--- config.mk ---
export PLATFORM = ihp-sg13g2
export DESIGN_NAME = hcsr04_sampler
export DESIGN_NICKNAME = d
export VERILOG_FILES = /design/src/rtl/hcsr04_sampler.sv
export SDC_FILE = /design/constraint.sdc
export NUM_CORES = 1
export LEC_CHECK = 0
export ABC_AREA = 0
export BUFFER_PORTS_ARGS = -buffer_cell sg13g2_buf_2
export CORE_MARGIN = 35
export CORE_UTILIZATION = 25
export DETAILED_ROUTE_END_ITERATION = 7
export GPL_TIMING_DRIVEN = 0
export HOLD_SLACK_MARGIN = 0.06
export PLACE_DENSITY = 0.52
export SYNTH_ARGS = -nofsm -noshare
export SYNTH_HDL_FRONTEND = slang
export SYNTH_SLANG_ARGS = --single-unit
--- constraint.sdc ---
create_clock -name clk_i -period 2.5 [get_ports clk_i]
set_input_delay 0.375 -clock clk_i [delete_from_list [all_inputs] [get_ports clk_i]]
set_output_delay 0.375 -clock clk_i [all_outputs]
set_load 0.02 [all_outputs]
--- src/rtl/hcsr04_sampler.sv ---
// hcsr04_sampler: periodic HC-SR04 trigger scheduler with timeout and 2**AVG_LOG2-sample averaging.
// Optional range rejection of samples above MAX_MM is enabled by defining HCSR04_SAMPLER_RANGE_EN.
module hcsr04_sampler #(
   parameter int DW          = 12,
   parameter int PERIOD_CYC  = 3_000_000,
   parameter int TIMEOUT_CYC = 2_000_000,
   parameter int AVG_LOG2    = 2,
   parameter int MAX_MM      = 4000
) (
   input  logic          clk_i,
   input  logic          rst_ni,
   input  logic          en_i,
   output logic          start_o,
   input  logic          val_i,
   input  logic [DW-1:0] distance_i,
   output logic [DW-1:0] out_data_o,
   output logic          out_valid_o,
   input  logic          out_ready_i,
   output logic          timeout_err_o,
   output logic          overrun_o
);
   localparam int PW = $clog2(PERIOD_CYC);
   localparam int TW = $clog2(TIMEOUT_CYC);
   localparam int AW = DW + AVG_LOG2;
   localparam logic [PW-1:0]       PERIOD_LAST = PW'(PERIOD_CYC - 1);
   localparam logic [TW-1:0]       TMO_LAST    = TW'(TIMEOUT_CYC - 1);
   localparam logic [AVG_LOG2:0]   SMP_LAST    = (AVG_LOG2 + 1)'(2 ** AVG_LOG2 - 1);

   typedef enum logic [1:0] {IDLE, FIRE, WAIT, GAP} state_t;

   state_t            state_q, state_d;
   logic [PW-1:0]     period_cnt_q, period_cnt_d;
   logic [TW-1:0]     tmo_cnt_q, tmo_cnt_d;
   logic [AW-1:0]     acc_q, acc_d, acc_next;
   logic [AVG_LOG2:0] smp_cnt_q, smp_cnt_d;
   logic [DW-1:0]     out_data_q, out_data_d;
   logic              out_valid_q, out_valid_d;
   logic              tmo_err_q, tmo_err_d;
   logic              overrun_q, overrun_d;
   logic              in_range, accept, avg_done;

`ifdef HCSR04_SAMPLER_RANGE_EN
   assign in_range = distance_i <= DW'(MAX_MM);
`else
   assign in_range = 1'b1;
`endif

   // Scheduler: both counters read 0 during FIRE, so start-to-start is exactly PERIOD_CYC.
   always_comb begin
      state_d      = state_q;
      period_cnt_d = period_cnt_q + 1'b1;
      tmo_cnt_d    = tmo_cnt_q + 1'b1;
      accept       = 1'b0;
      tmo_err_d    = 1'b0;
      case (state_q)
         IDLE: state_d = en_i ? FIRE : IDLE;
         FIRE: state_d = WAIT;
         WAIT: begin
            if (val_i) begin
               accept    = in_range;
               tmo_err_d = !in_range;
               state_d   = GAP;
            end else if (tmo_cnt_q == TMO_LAST) begin
               tmo_err_d = 1'b1;
               state_d   = GAP;
            end
         end
         GAP:     state_d = (period_cnt_q == PERIOD_LAST) ? FIRE : GAP;
         default: state_d = IDLE;
      endcase
      if (!en_i) begin
         state_d   = IDLE;
         accept    = 1'b0;
         tmo_err_d = 1'b0;
      end
      if (state_d == FIRE) begin
         period_cnt_d = '0;
         tmo_cnt_d    = '0;
      end
   end

   // Averaging window and output register; a fresh average always wins over a consume.
   always_comb begin
      acc_next    = acc_q + AW'(distance_i);
      avg_done    = accept && (smp_cnt_q == SMP_LAST);
      acc_d       = (!en_i || avg_done) ? '0 : accept ? acc_next : acc_q;
      smp_cnt_d   = (!en_i || avg_done) ? '0 : accept ? smp_cnt_q + 1'b1 : smp_cnt_q;
      out_data_d  = avg_done ? acc_next[AW-1:AVG_LOG2] : out_data_q;
      out_valid_d = avg_done || (out_valid_q && !out_ready_i);
      overrun_d   = avg_done && out_valid_q && !out_ready_i;
   end

   // State and datapath registers.
   always_ff @(posedge clk_i or negedge rst_ni) begin
      if (!rst_ni) begin
         state_q      <= IDLE;
         period_cnt_q <= '0;
         tmo_cnt_q    <= '0;
         acc_q        <= '0;
         smp_cnt_q    <= '0;
         out_data_q   <= '0;
         out_valid_q  <= 1'b0;
         tmo_err_q    <= 1'b0;
         overrun_q    <= 1'b0;
      end else begin
         state_q      <= state_d;
         period_cnt_q <= period_cnt_d;
         tmo_cnt_q    <= tmo_cnt_d;
         acc_q        <= acc_d;
         smp_cnt_q    <= smp_cnt_d;
         out_data_q   <= out_data_d;
         out_valid_q  <= out_valid_d;
         tmo_err_q    <= tmo_err_d;
         overrun_q    <= overrun_d;
      end
   end

   assign start_o       = state_q == FIRE;
   assign out_data_o    = out_data_q;
   assign out_valid_o   = out_valid_q;
   assign timeout_err_o = tmo_err_q;
   assign overrun_o     = overrun_q;
endmodule

==> flow_summary.ini, run 1 <==
[pwr]
powerDensity_nw_per_um2 = 385
p_leak_nw = 1340
peakVddDrop_v = 0.00415

[min_path]
holdPathStages = 3
hp-class = input pin to flop
min_to = overrun_o$_DFF_PN0_
hold_start = out_ready_i

[critical_path]
path_delay_family = buffers and inverters
crit_chain = nor2b_1 -> and2_1 -> buf_1 -> nand3_1 -> or3_1 -> buf_1 -> buf_1 -> and2_1 -> buf_1 -> nand2_1 -> buf_1 -> buf_1 -> o21ai_1 -> mux2_1
rr_endpoint = acc_q[10]$_DFFE_PN0P_
cp_max_fo = 8
rrSetupSlack_ns = 0.32
crit_type = flop to flop
required_ns = 2.68
slowest_delay_ns = 0.21
crit_path_end_kind = flop
cp.arrival_ns = 2.36
cp_slowest_cell = buf_1
cp.buffers_inverters = 6
path_common_cell = buf_1
reg2regPathDepth = 14
start_kind = flop
r2r_start = state_q[1]$_DFF_PN0_

[final_layout]
syn_to_final_growth_pct = 15.9
seq_area_um2 = 3770
fillers = 1985
final_area_um2 = 8710
final_nets = 545
multi_input_area_um2 = 3380
antennaDiodeCount = 0
drive_above_1_share = 0.112

[grt]
grt_max_degree = 17
grt.total_usage = 0.0314
grt_first_pass_wirelength_um = 21500
grt_pass1_vias = 3393
antenna_found_initial = 0
grt-ovfl-total = 0

[yosys]
yosysSeqAreaShare = 0.502
avgSynthCellArea_um2 = 16.5
ys_types = 32
synth_top_area_cell = dfrbpq_1
synth_warnings = 1
yosysTopAreaCellShare = 0.502
syn_nets = 474
synthCells = 457
ys.flop_type = dfrbpq_1
ys_ff_latch = 77
syn_area_um2 = 7520
ys_top_cells_by_area = dfrbpq_1 (50%), xnor2_1 (6.8%), nor2_1 (6.5%)

[detailed_routing]
wl_um = 13600
drt-initial-drc-count = 100
wl_per_cell_um = 25.7
via_per_inst = 6.10
ant_nets = 0
num_vias = 3227
first_pass_iters = 4
drc_errors = 0

[clock_tree]
clock_path_buffers = 2
cts_tree = done
postCtsSetupRepairBufs = 0
cts_buffers = 17
htreeDepth = 4
holdBufCountCts = 0
path_clk_slew_ns = 0.03
cts_resized = 0
cts.sinks = 77
clk_latency_ns = 0.29
cts_root_buf = buf_8

[placed_design]
gp_congestion = 0.470
dpl.hpwl_um = 10700
portBuffers = 29
dpl_worst_slack_ns = 0.139
placed_cell_area_um2 = 7950

[timing]
rsz0062_at_grt = false
tightest_slew_ns = 0.304
hold_viol_final = 0
finalCriticalPeriod_ns = 2.18
fin_skew_ns = 0.00601
drv_fanout = 1
setup_viol = 0
tns_ns = 0
finalWorstSetupSlack_ns = 0.315
period_share = 0.874
fmax_mhz = 458
maxSlewViolCount = 0
timing.slew.headroom = 0.879

[run_status]
violations = max-fanout violations
status = finished with violations

[floorplan]
rows = 45
core_um2 = 29500
io_pins = 33
taps = 0
dieArea_um2 = 59300
die_height_um = 243
initial_core_util = 0.255
fp.dieW_um = 243

[job]
cap_viol_max_count = 0
-- stage by stage --
step	utilization	cells	total power, mW	hold slack (ns)
2_1_floorplan	-	457	1.93	0.263
3_3_place_gp	0.264	486	2.00	0.274
3_5_place_dp	0.270	509	2.01	0.279
4_1_cts	0.296	529	3.38	0.261
5_1_grt	0.296	529	3.46	0.264
6_report	0.296	529	3.36	0.277
-- layout by cell type (no fill, tap or decap), drive strengths merged --
master	count
nand3b	3
o21ai	30
inv	18
nor2	69
dfrbpq	77
nand2	51
nor3	7
nor4	5
xnor2	35
or2	6
a21oi	14
buf	100
nor2b	4
or4	2
and3	3
a21o	9
a22oi	7
a221oi	6
xor2	30
or3	1
and2	16
mux2	3
and4	6
nand2b	8
nand3	13
nand4	6
-- tightest hold or removal path, cell delays in order --
cell,delay [ns]
buf_2,0.05
nand2b_1,0.07
nor2_1,0.04
-- final cells by class --
cell class	instances	share of cell area
Multi-Input combinational cell	334	0.388
Clock buffer	17	0.0860
Sequential cell	77	0.433
Buffer	31	0.0323
Inverter	15	0.00937
Clock inverter	3	0.00187
Timing Repair Buffer	52	0.0493
-- cell families (layout without fill, tap and decap cells) --
logic type | count (synthesis) | after routing | synth area share
AOI/OAI and AO/OA | 66 | 66 | 0.0900
muxes | 3 | 3 | 0.00724
DFF | 77 | 77 | 0.502
and+or+nand+nor | 200 | 200 | 0.227
xor gates and xnor gates | 65 | 65 | 0.125
buffers and inverters | 46 | 118 | 0.0483
-- registers in the layout, indices dropped and copies added (netlist names) --
register and cells:
timeout_err_o 1, out_data_o 12, acc_q 14, smp_cnt_q 3, tmo_cnt_q 21, period_cnt_q 22
out_valid_o 1, overrun_o 1, state_q 2
-- synthesized netlist by cell type (5+ instances only) --
| cell type | count |
|---|---|
| nor2_1 | 67 |
| a21o_1 | 9 |
| a221oi_1 | 6 |
| and4_1 | 6 |
| xor2_1 | 30 |
| or2_1 | 6 |
| nand2b_1 | 8 |
| buf_1 | 24 |
| nor4_1 | 5 |
| dfrbpq_1 | 77 |
| inv_1 | 15 |
| and2_1 | 15 |
| a22oi_1 | 7 |
| nor3_1 | 5 |
| nand3_1 | 13 |
| nand2_1 | 51 |
| nand4_1 | 6 |
| a21oi_1 | 14 |
| xnor2_1 | 35 |
| o21ai_1 | 30 |
-- routing by layer --
layer / vias to the layer above / wire, um / global-route usage
Metal2: 1471 / 7640 / 0.0787
Metal4: 0 / 130 / 0
Metal5: - / 0 / 0
Metal1: 1721 / - / -
Metal3: 35 / 5820 / 0.0497
-- worst max-delay path by stage --
stage / from / endpoint / slack [ns] / cells after the start
2_1_floorplan: period_cnt_q[1]$_DFF_PN0_ / period_cnt_q[21]$_DFF_PN0_ / 0.57 / 14
3_3_place_gp: en_i / acc_q[10]$_DFFE_PN0P_ / 0.33 / 10
3_5_place_dp: en_i / acc_q[10]$_DFFE_PN0P_ / 0.14 / 12
4_1_cts: state_q[1]$_DFF_PN0_ / acc_q[10]$_DFFE_PN0P_ / 0.29 / 14
5_1_grt: state_q[1]$_DFF_PN0_ / acc_q[10]$_DFFE_PN0P_ / 0.07 / 14
6_report: state_q[1]$_DFF_PN0_ / acc_q[10]$_DFFE_PN0P_ / 0.32 / 14
-- report_power, final --
group	switching, mW	internal, mW
Clock	0.400	0.959
Sequential	0.0377	1.76
Combinational	0.118	0.0822
Total	0.556	2.80
No activity file was read; power rests on OpenSTA's default activity.
==> run 2, diff against run 1 <==
Settings changed: RECOVER_POWER from default to 100.
Clock period 2.5 ns to 2.1 ns, I/O delays scaled along.
==> run 2 against run 1 <==
Against the previous run: the run still ends with max-fanout violations unresolved; die area did not move; routed wire length rose by 0.94%; fmax rose by 11%; combinational power rose by 19%; critical path depth did not move; non-clock buffer count rose by 10; global-route usage barely moved; critical endpoint is now tmo_cnt_q[19]$_DFF_PN0_; hold slack got worse by 0.059 ns; via count fell by 0.25%.
==> flow_summary.ini, run 2 (synthesis results as in run 1) <==
[pwr]
switchingPower_mw = 0.662
clkPwrFrac = 0.404
sw_frac_of_total = 0.165
internal-power_mw = 3.34
peakVddDrop_v = 0.00688
powerDensity_nw_per_um2 = 455
p_seq_frac = 0.536
finalPower_mw = 4.00
comb_power_share = 0.060
p_leak_nw = 1330

[min_path]
holdPathStages = 3
hp-class = input pin to flop
hold_start = out_ready_i
min_to = overrun_o$_DFF_PN0_

[floorplan]
taps = 0
rows = 45
dieArea_um2 = 59300
io_pins = 33
core_um2 = 29500
initial_core_util = 0.255
die_height_um = 243
fp.dieW_um = 243

[critical_path]
cp_max_fo = 5
crit_type = flop to flop
crit_path_end_kind = flop
cp.arrival_ns = 2.14
r2r_start = tmo_cnt_q[0]$_DFF_PN0_
rrSetupSlack_ns = 0.13
rr_endpoint = tmo_cnt_q[19]$_DFF_PN0_
required_ns = 2.27
reg2regPathDepth = 14
start_kind = flop

[detailed_routing]
wl_per_cell_um = 25.4
wl_metal3_um = 5800
wl_um = 13700
ant_nets = 0
metal4WireLength_um = 157
drt-initial-drc-count = 112
via_per_inst = 5.97
num_vias = 3219
first_pass_iters = 4
wl_metal2_um = 7760
drc_errors = 0

[timing]
timing.slew.headroom = 0.879
fmax_mhz = 509
period_share = 0.936
hold_viol_final = 0
setup_viol = 0
fin_skew_ns = 0.00473
tightest_slew_ns = 0.304
drv_fanout = 1
finalCriticalPeriod_ns = 1.97
maxSlewViolCount = 0
rsz0062_at_grt = false

[final_layout]
fin_cells = 539
syn_to_final_growth_pct = 17.0
reg.largest.list = period_cnt_q (22), tmo_cnt_q (21), acc_q (14)
final_nets = 555
largest_reg_flops = 22
regMostFlops = period_cnt_q
mostFrequentLayoutCell = dfrbpq_1
mostFrequentLayoutCells = dfrbpq_1 (74), buf_1 (71), nor2_1 (67)
antennaDiodeCount = 0
drive_above_1_share = 0.0946

[grt]
grt-ovfl-total = 0
grt_pass1_vias = 3394
grt_max_degree = 17
antenna_found_initial = 0
grt.total_usage = 0.0314
grt_util_metal4 = 0
use_metal3 = 0.0497
grt_first_pass_wirelength_um = 21500
metal2_usage = 0.0788
grt.busiest_layer = Metal2

[clock_tree]
cts_root_buf = buf_8
cts_buffers = 17
clock_path_buffers = 2
holdBufCountCts = 0
cts_tree = done
clk_latency_ns = 0.29
path_clk_slew_ns = 0.03
htreeDepth = 4
cts.sinks = 77

[placed_design]
portBuffers = 29
dpl.hpwl_um = 10700
dp.cells = 509
gp_congestion = 0.470

[run_status]
violations = max-fanout violations
status = finished with violations

[job]
cap_viol_max_count = 0
==> run 2: critical path, stage by stage (launching register included) <==
cell,delay (ns)
dfrbpq_1,0.22
and4_1,0.15
buf_2,0.09
nand4_1,0.10
buf_4,0.11
nor3_2,0.13
and4_1,0.21
and2_1,0.12
buf_8,0.08
and4_1,0.17
and2_2,0.12
buf_8,0.07
nand3_1,0.09
xor2_1,0.12
nor2_2,0.05
==> run 2: area by class of cell <==
class                   instances  area (um^2)
clock inverters                 3         16.3
multi-input cells             334         3400
inverters                      15         81.6
plain buffers                  30          272
repair buffers                 63          497
fillers                      1984        20700
flip-flops and latches         77         3780
clock buffers                  17          749
==> run 2: what timing repair did <==
action                     in CTS  in global routing
setup buffers                   1                 10
cloned                          0                  0
gates resized for setup         2                  7
pin swaps                       1                  6
setup endpoints to repair      11                 45
==> run 2: worst max-delay path by stage <==
| stage | from | endpoint | slack [ns] | cells after the start |
|---|---|---|---|---|
| floorplan | period_cnt_q[1]$_DFF_PN0_ | period_cnt_q[21]$_DFF_PN0_ | 0.17 | 14 |
| detailed placement | en_i | acc_q[10]$_DFFE_PN0P_ | -0.20 | 12 |
| global route | period_cnt_q[0]$_DFF_PN0_ | period_cnt_q[21]$_DFF_PN0_ | 0.02 | 13 |
| global placement | en_i | acc_q[10]$_DFFE_PN0P_ | -0.01 | 10 |
| finish | tmo_cnt_q[0]$_DFF_PN0_ | tmo_cnt_q[19]$_DFF_PN0_ | 0.13 | 14 |
| CTS | tmo_cnt_q[0]$_DFF_PN0_ | tmo_cnt_q[19]$_DFF_PN0_ | 0.02 | 13 |
==> run 2: power by group through the flow <==
stage | clock, mW | sequential [mW] | combinational (mW)
after global routing | 1.71 | 2.15 | 0.274
after detailed placement | 0 | 2.15 | 0.240
after floorplan | 0 | 2.15 | 0.156
final | 1.62 | 2.14 | 0.240
after global placement | 0 | 2.15 | 0.223
after CTS | 1.65 | 2.14 | 0.243
==> run 2: layer usage <==
metal / up-vias / part of all wire
Metal1: 1741 / -
Metal5: - / 0
Metal4: 0 / 0.011
Metal2: 1447 / 0.57
Metal3: 31 / 0.42
==> run 2: metrics by stage <==
stage | hold WS [ns] | instance area (um^2) | TNS, ns | util | setup slack (ns)
after floorplan | 0.263 | 7520 | 0 | - | 0.175
after global placement | 0.274 | 7780 | -0.0254 | 0.264 | -0.0108
after detailed placement | 0.279 | 7950 | -1.35 | 0.270 | -0.201
after CTS | 0.201 | 8730 | 0 | 0.296 | 0.0208
after global routing | 0.204 | 8790 | 0 | 0.298 | 0.0207
final | 0.219 | 8790 | 0 | 0.298 | 0.135
==> run 3, diff against run 2 <==
Settings changed: TNS_END_PERCENT from default to 20.
Clock period 2.1 ns to 2.5 ns, I/O delays scaled along.
==> run 3 against run 2 <==
Against the previous run: the run still ends with max-fanout violations unresolved; final cell count down 1.9%; cell area down 1.8%; non-clock buffer count down 10; critical path depth down 1; hold slack better by 0.060 ns; routed wire length down 0.89%; clock power down 16%; via count down 0.53%; first-iteration DRC count up 0.89%; sequential cell count unchanged; largest cell class unchanged.
==> flow_summary.ini, run 3 (synthesis results as in run 1) <==
[placed_design]
placed_cell_area_um2 = 7950
dp.cells = 509
dpl_worst_slack_ns = 0.139
dpl.hpwl_um = 10700
gp_congestion = 0.470
portBuffers = 29

[timing]
finalCriticalPeriod_ns = 2.26
timing.slew.headroom = 0.879
hold_slack_ns = 0.279
tns_ns = 0
drv_fanout = 1
fmax_mhz = 443
tightest_slew_ns = 0.304
setup_viol = 0
period_share = 0.902
maxSlewViolCount = 0
rsz0062_at_grt = false
finalWorstSetupSlack_ns = 0.244
fin_skew_ns = 0.00577
hold_viol_final = 0

[grt]
grt-ovfl-total = 0
grt_max_degree = 17
antenna_found_initial = 0
grt.total_usage = 0.0314
grt_pass1_vias = 3393
grt_first_pass_wirelength_um = 21500

[final_layout]
regMostFlops = period_cnt_q
fillers = 1991
final_nets = 545
largest_reg_flops = 22
multi_input_area_um2 = 3370
reg.largest.list = period_cnt_q (22), tmo_cnt_q (21), acc_q (14)
antennaDiodeCount = 0
seq_area_um2 = 3770
mostFrequentLayoutCell = dfrbpq_1
mostFrequentLayoutCells = dfrbpq_1 (77), nor2_1 (67), buf_1 (66)
syn_to_final_growth_pct = 14.9
post-route-util = 0.293
drive_above_1_share = 0.0718
final_area_um2 = 8640
fin_cells = 529

[detailed_routing]
wl_um = 13600
drt-initial-drc-count = 113
num_vias = 3202
ant_nets = 0
wl_per_cell_um = 25.7
drc_errors = 0
first_pass_iters = 4
via_per_inst = 6.05

[critical_path]
cp_max_fo = 5
cp.arrival_ns = 2.43
crit_type = flop to flop
required_ns = 2.67
crit_path_end_kind = flop
start_kind = flop

[floorplan]
rows = 45
dieArea_um2 = 59300
fp.dieW_um = 243
io_pins = 33
die_height_um = 243
core_um2 = 29500
taps = 0
initial_core_util = 0.255

[clock_tree]
cts_resized = 0
postCtsSetupRepairBufs = 0
path_clk_slew_ns = 0.03
holdBufCountCts = 0
clk_latency_ns = 0.29
htreeDepth = 4
clock_path_buffers = 2
cts_buffers = 17
cts_root_buf = buf_8
cts.sinks = 77
cts_tree = done

[pwr]
p_leak_nw = 1340
powerDensity_nw_per_um2 = 389
peakVddDrop_v = 0.00414
finalPower_mw = 3.36

[run_status]
violations = max-fanout violations
status = finished with violations

[min_path]
hp-class = input pin to flop

[job]
cap_viol_max_count = 0
## run 3: layout make-up
type,count,share of cell area
plain buffers,31,0.0286
clock buffers,17,0.0868
clock inverters,3,0.00189
inverters,15,0.00945
multi-input cells,334,0.390
flip-flops and latches,77,0.437
repair buffers,52,0.0464
## run 3: where the power goes
part           internal [mW]  total, mW  switching, mW
logic                 0.0817      0.200          0.118
clock network          0.959       1.36          0.399
registers               1.76       1.80         0.0377
## run 3: metal layers
| layer | track usage | wire, um | part of all wire | vias to the layer above |
|---|---|---|---|---|
| Metal1 | - | - | - | 1720 |
| Metal2 | 0.0787 | 7700 | 0.57 | 1451 |
| Metal3 | 0.0497 | 5780 | 0.42 | 28 |
| Metal4 | 0 | 106 | 0.0078 | 3 |
| Metal5 | 0 | 13 | 0.00096 | - |
## run 3: final timing paths
| path | to | cells after the start | start | slack (ns) |
|---|---|---|---|---|
| hold reg to reg | smp_cnt_q[2]$_DFFE_PN0P_ | 1 | smp_cnt_q[2]$_DFFE_PN0P_ | 0.28 |
| setup reg to reg | tmo_cnt_q[19]$_DFF_PN0_ | 13 | tmo_cnt_q[0]$_DFF_PN0_ | 0.24 |
| min in group asynchronous | period_cnt_q[7]$_DFF_PN0_ | 3 | rst_ni | 0.60 |
| setup / recovery | tmo_cnt_q[19]$_DFF_PN0_ | 13 | tmo_cnt_q[0]$_DFF_PN0_ | 0.24 |
| max in group asynchronous | acc_q[9]$_DFFE_PN0P_ | 4 | rst_ni | 1.56 |
| hold / removal | overrun_o$_DFF_PN0_ | 3 | out_ready_i | 0.28 |
## run 3: critical path, stage by stage (launching register included)
cell and delay (ns):
dfrbpq_1 0.22, and4_1 0.15, buf_1 0.11, nand4_1 0.25
nor3_1 0.30, and4_1 0.24, and2_1 0.10, buf_1 0.11
and4_1 0.19, and2_2 0.12, buf_8 0.07, nand3_1 0.09
xor2_1 0.12, nor2_2 0.05
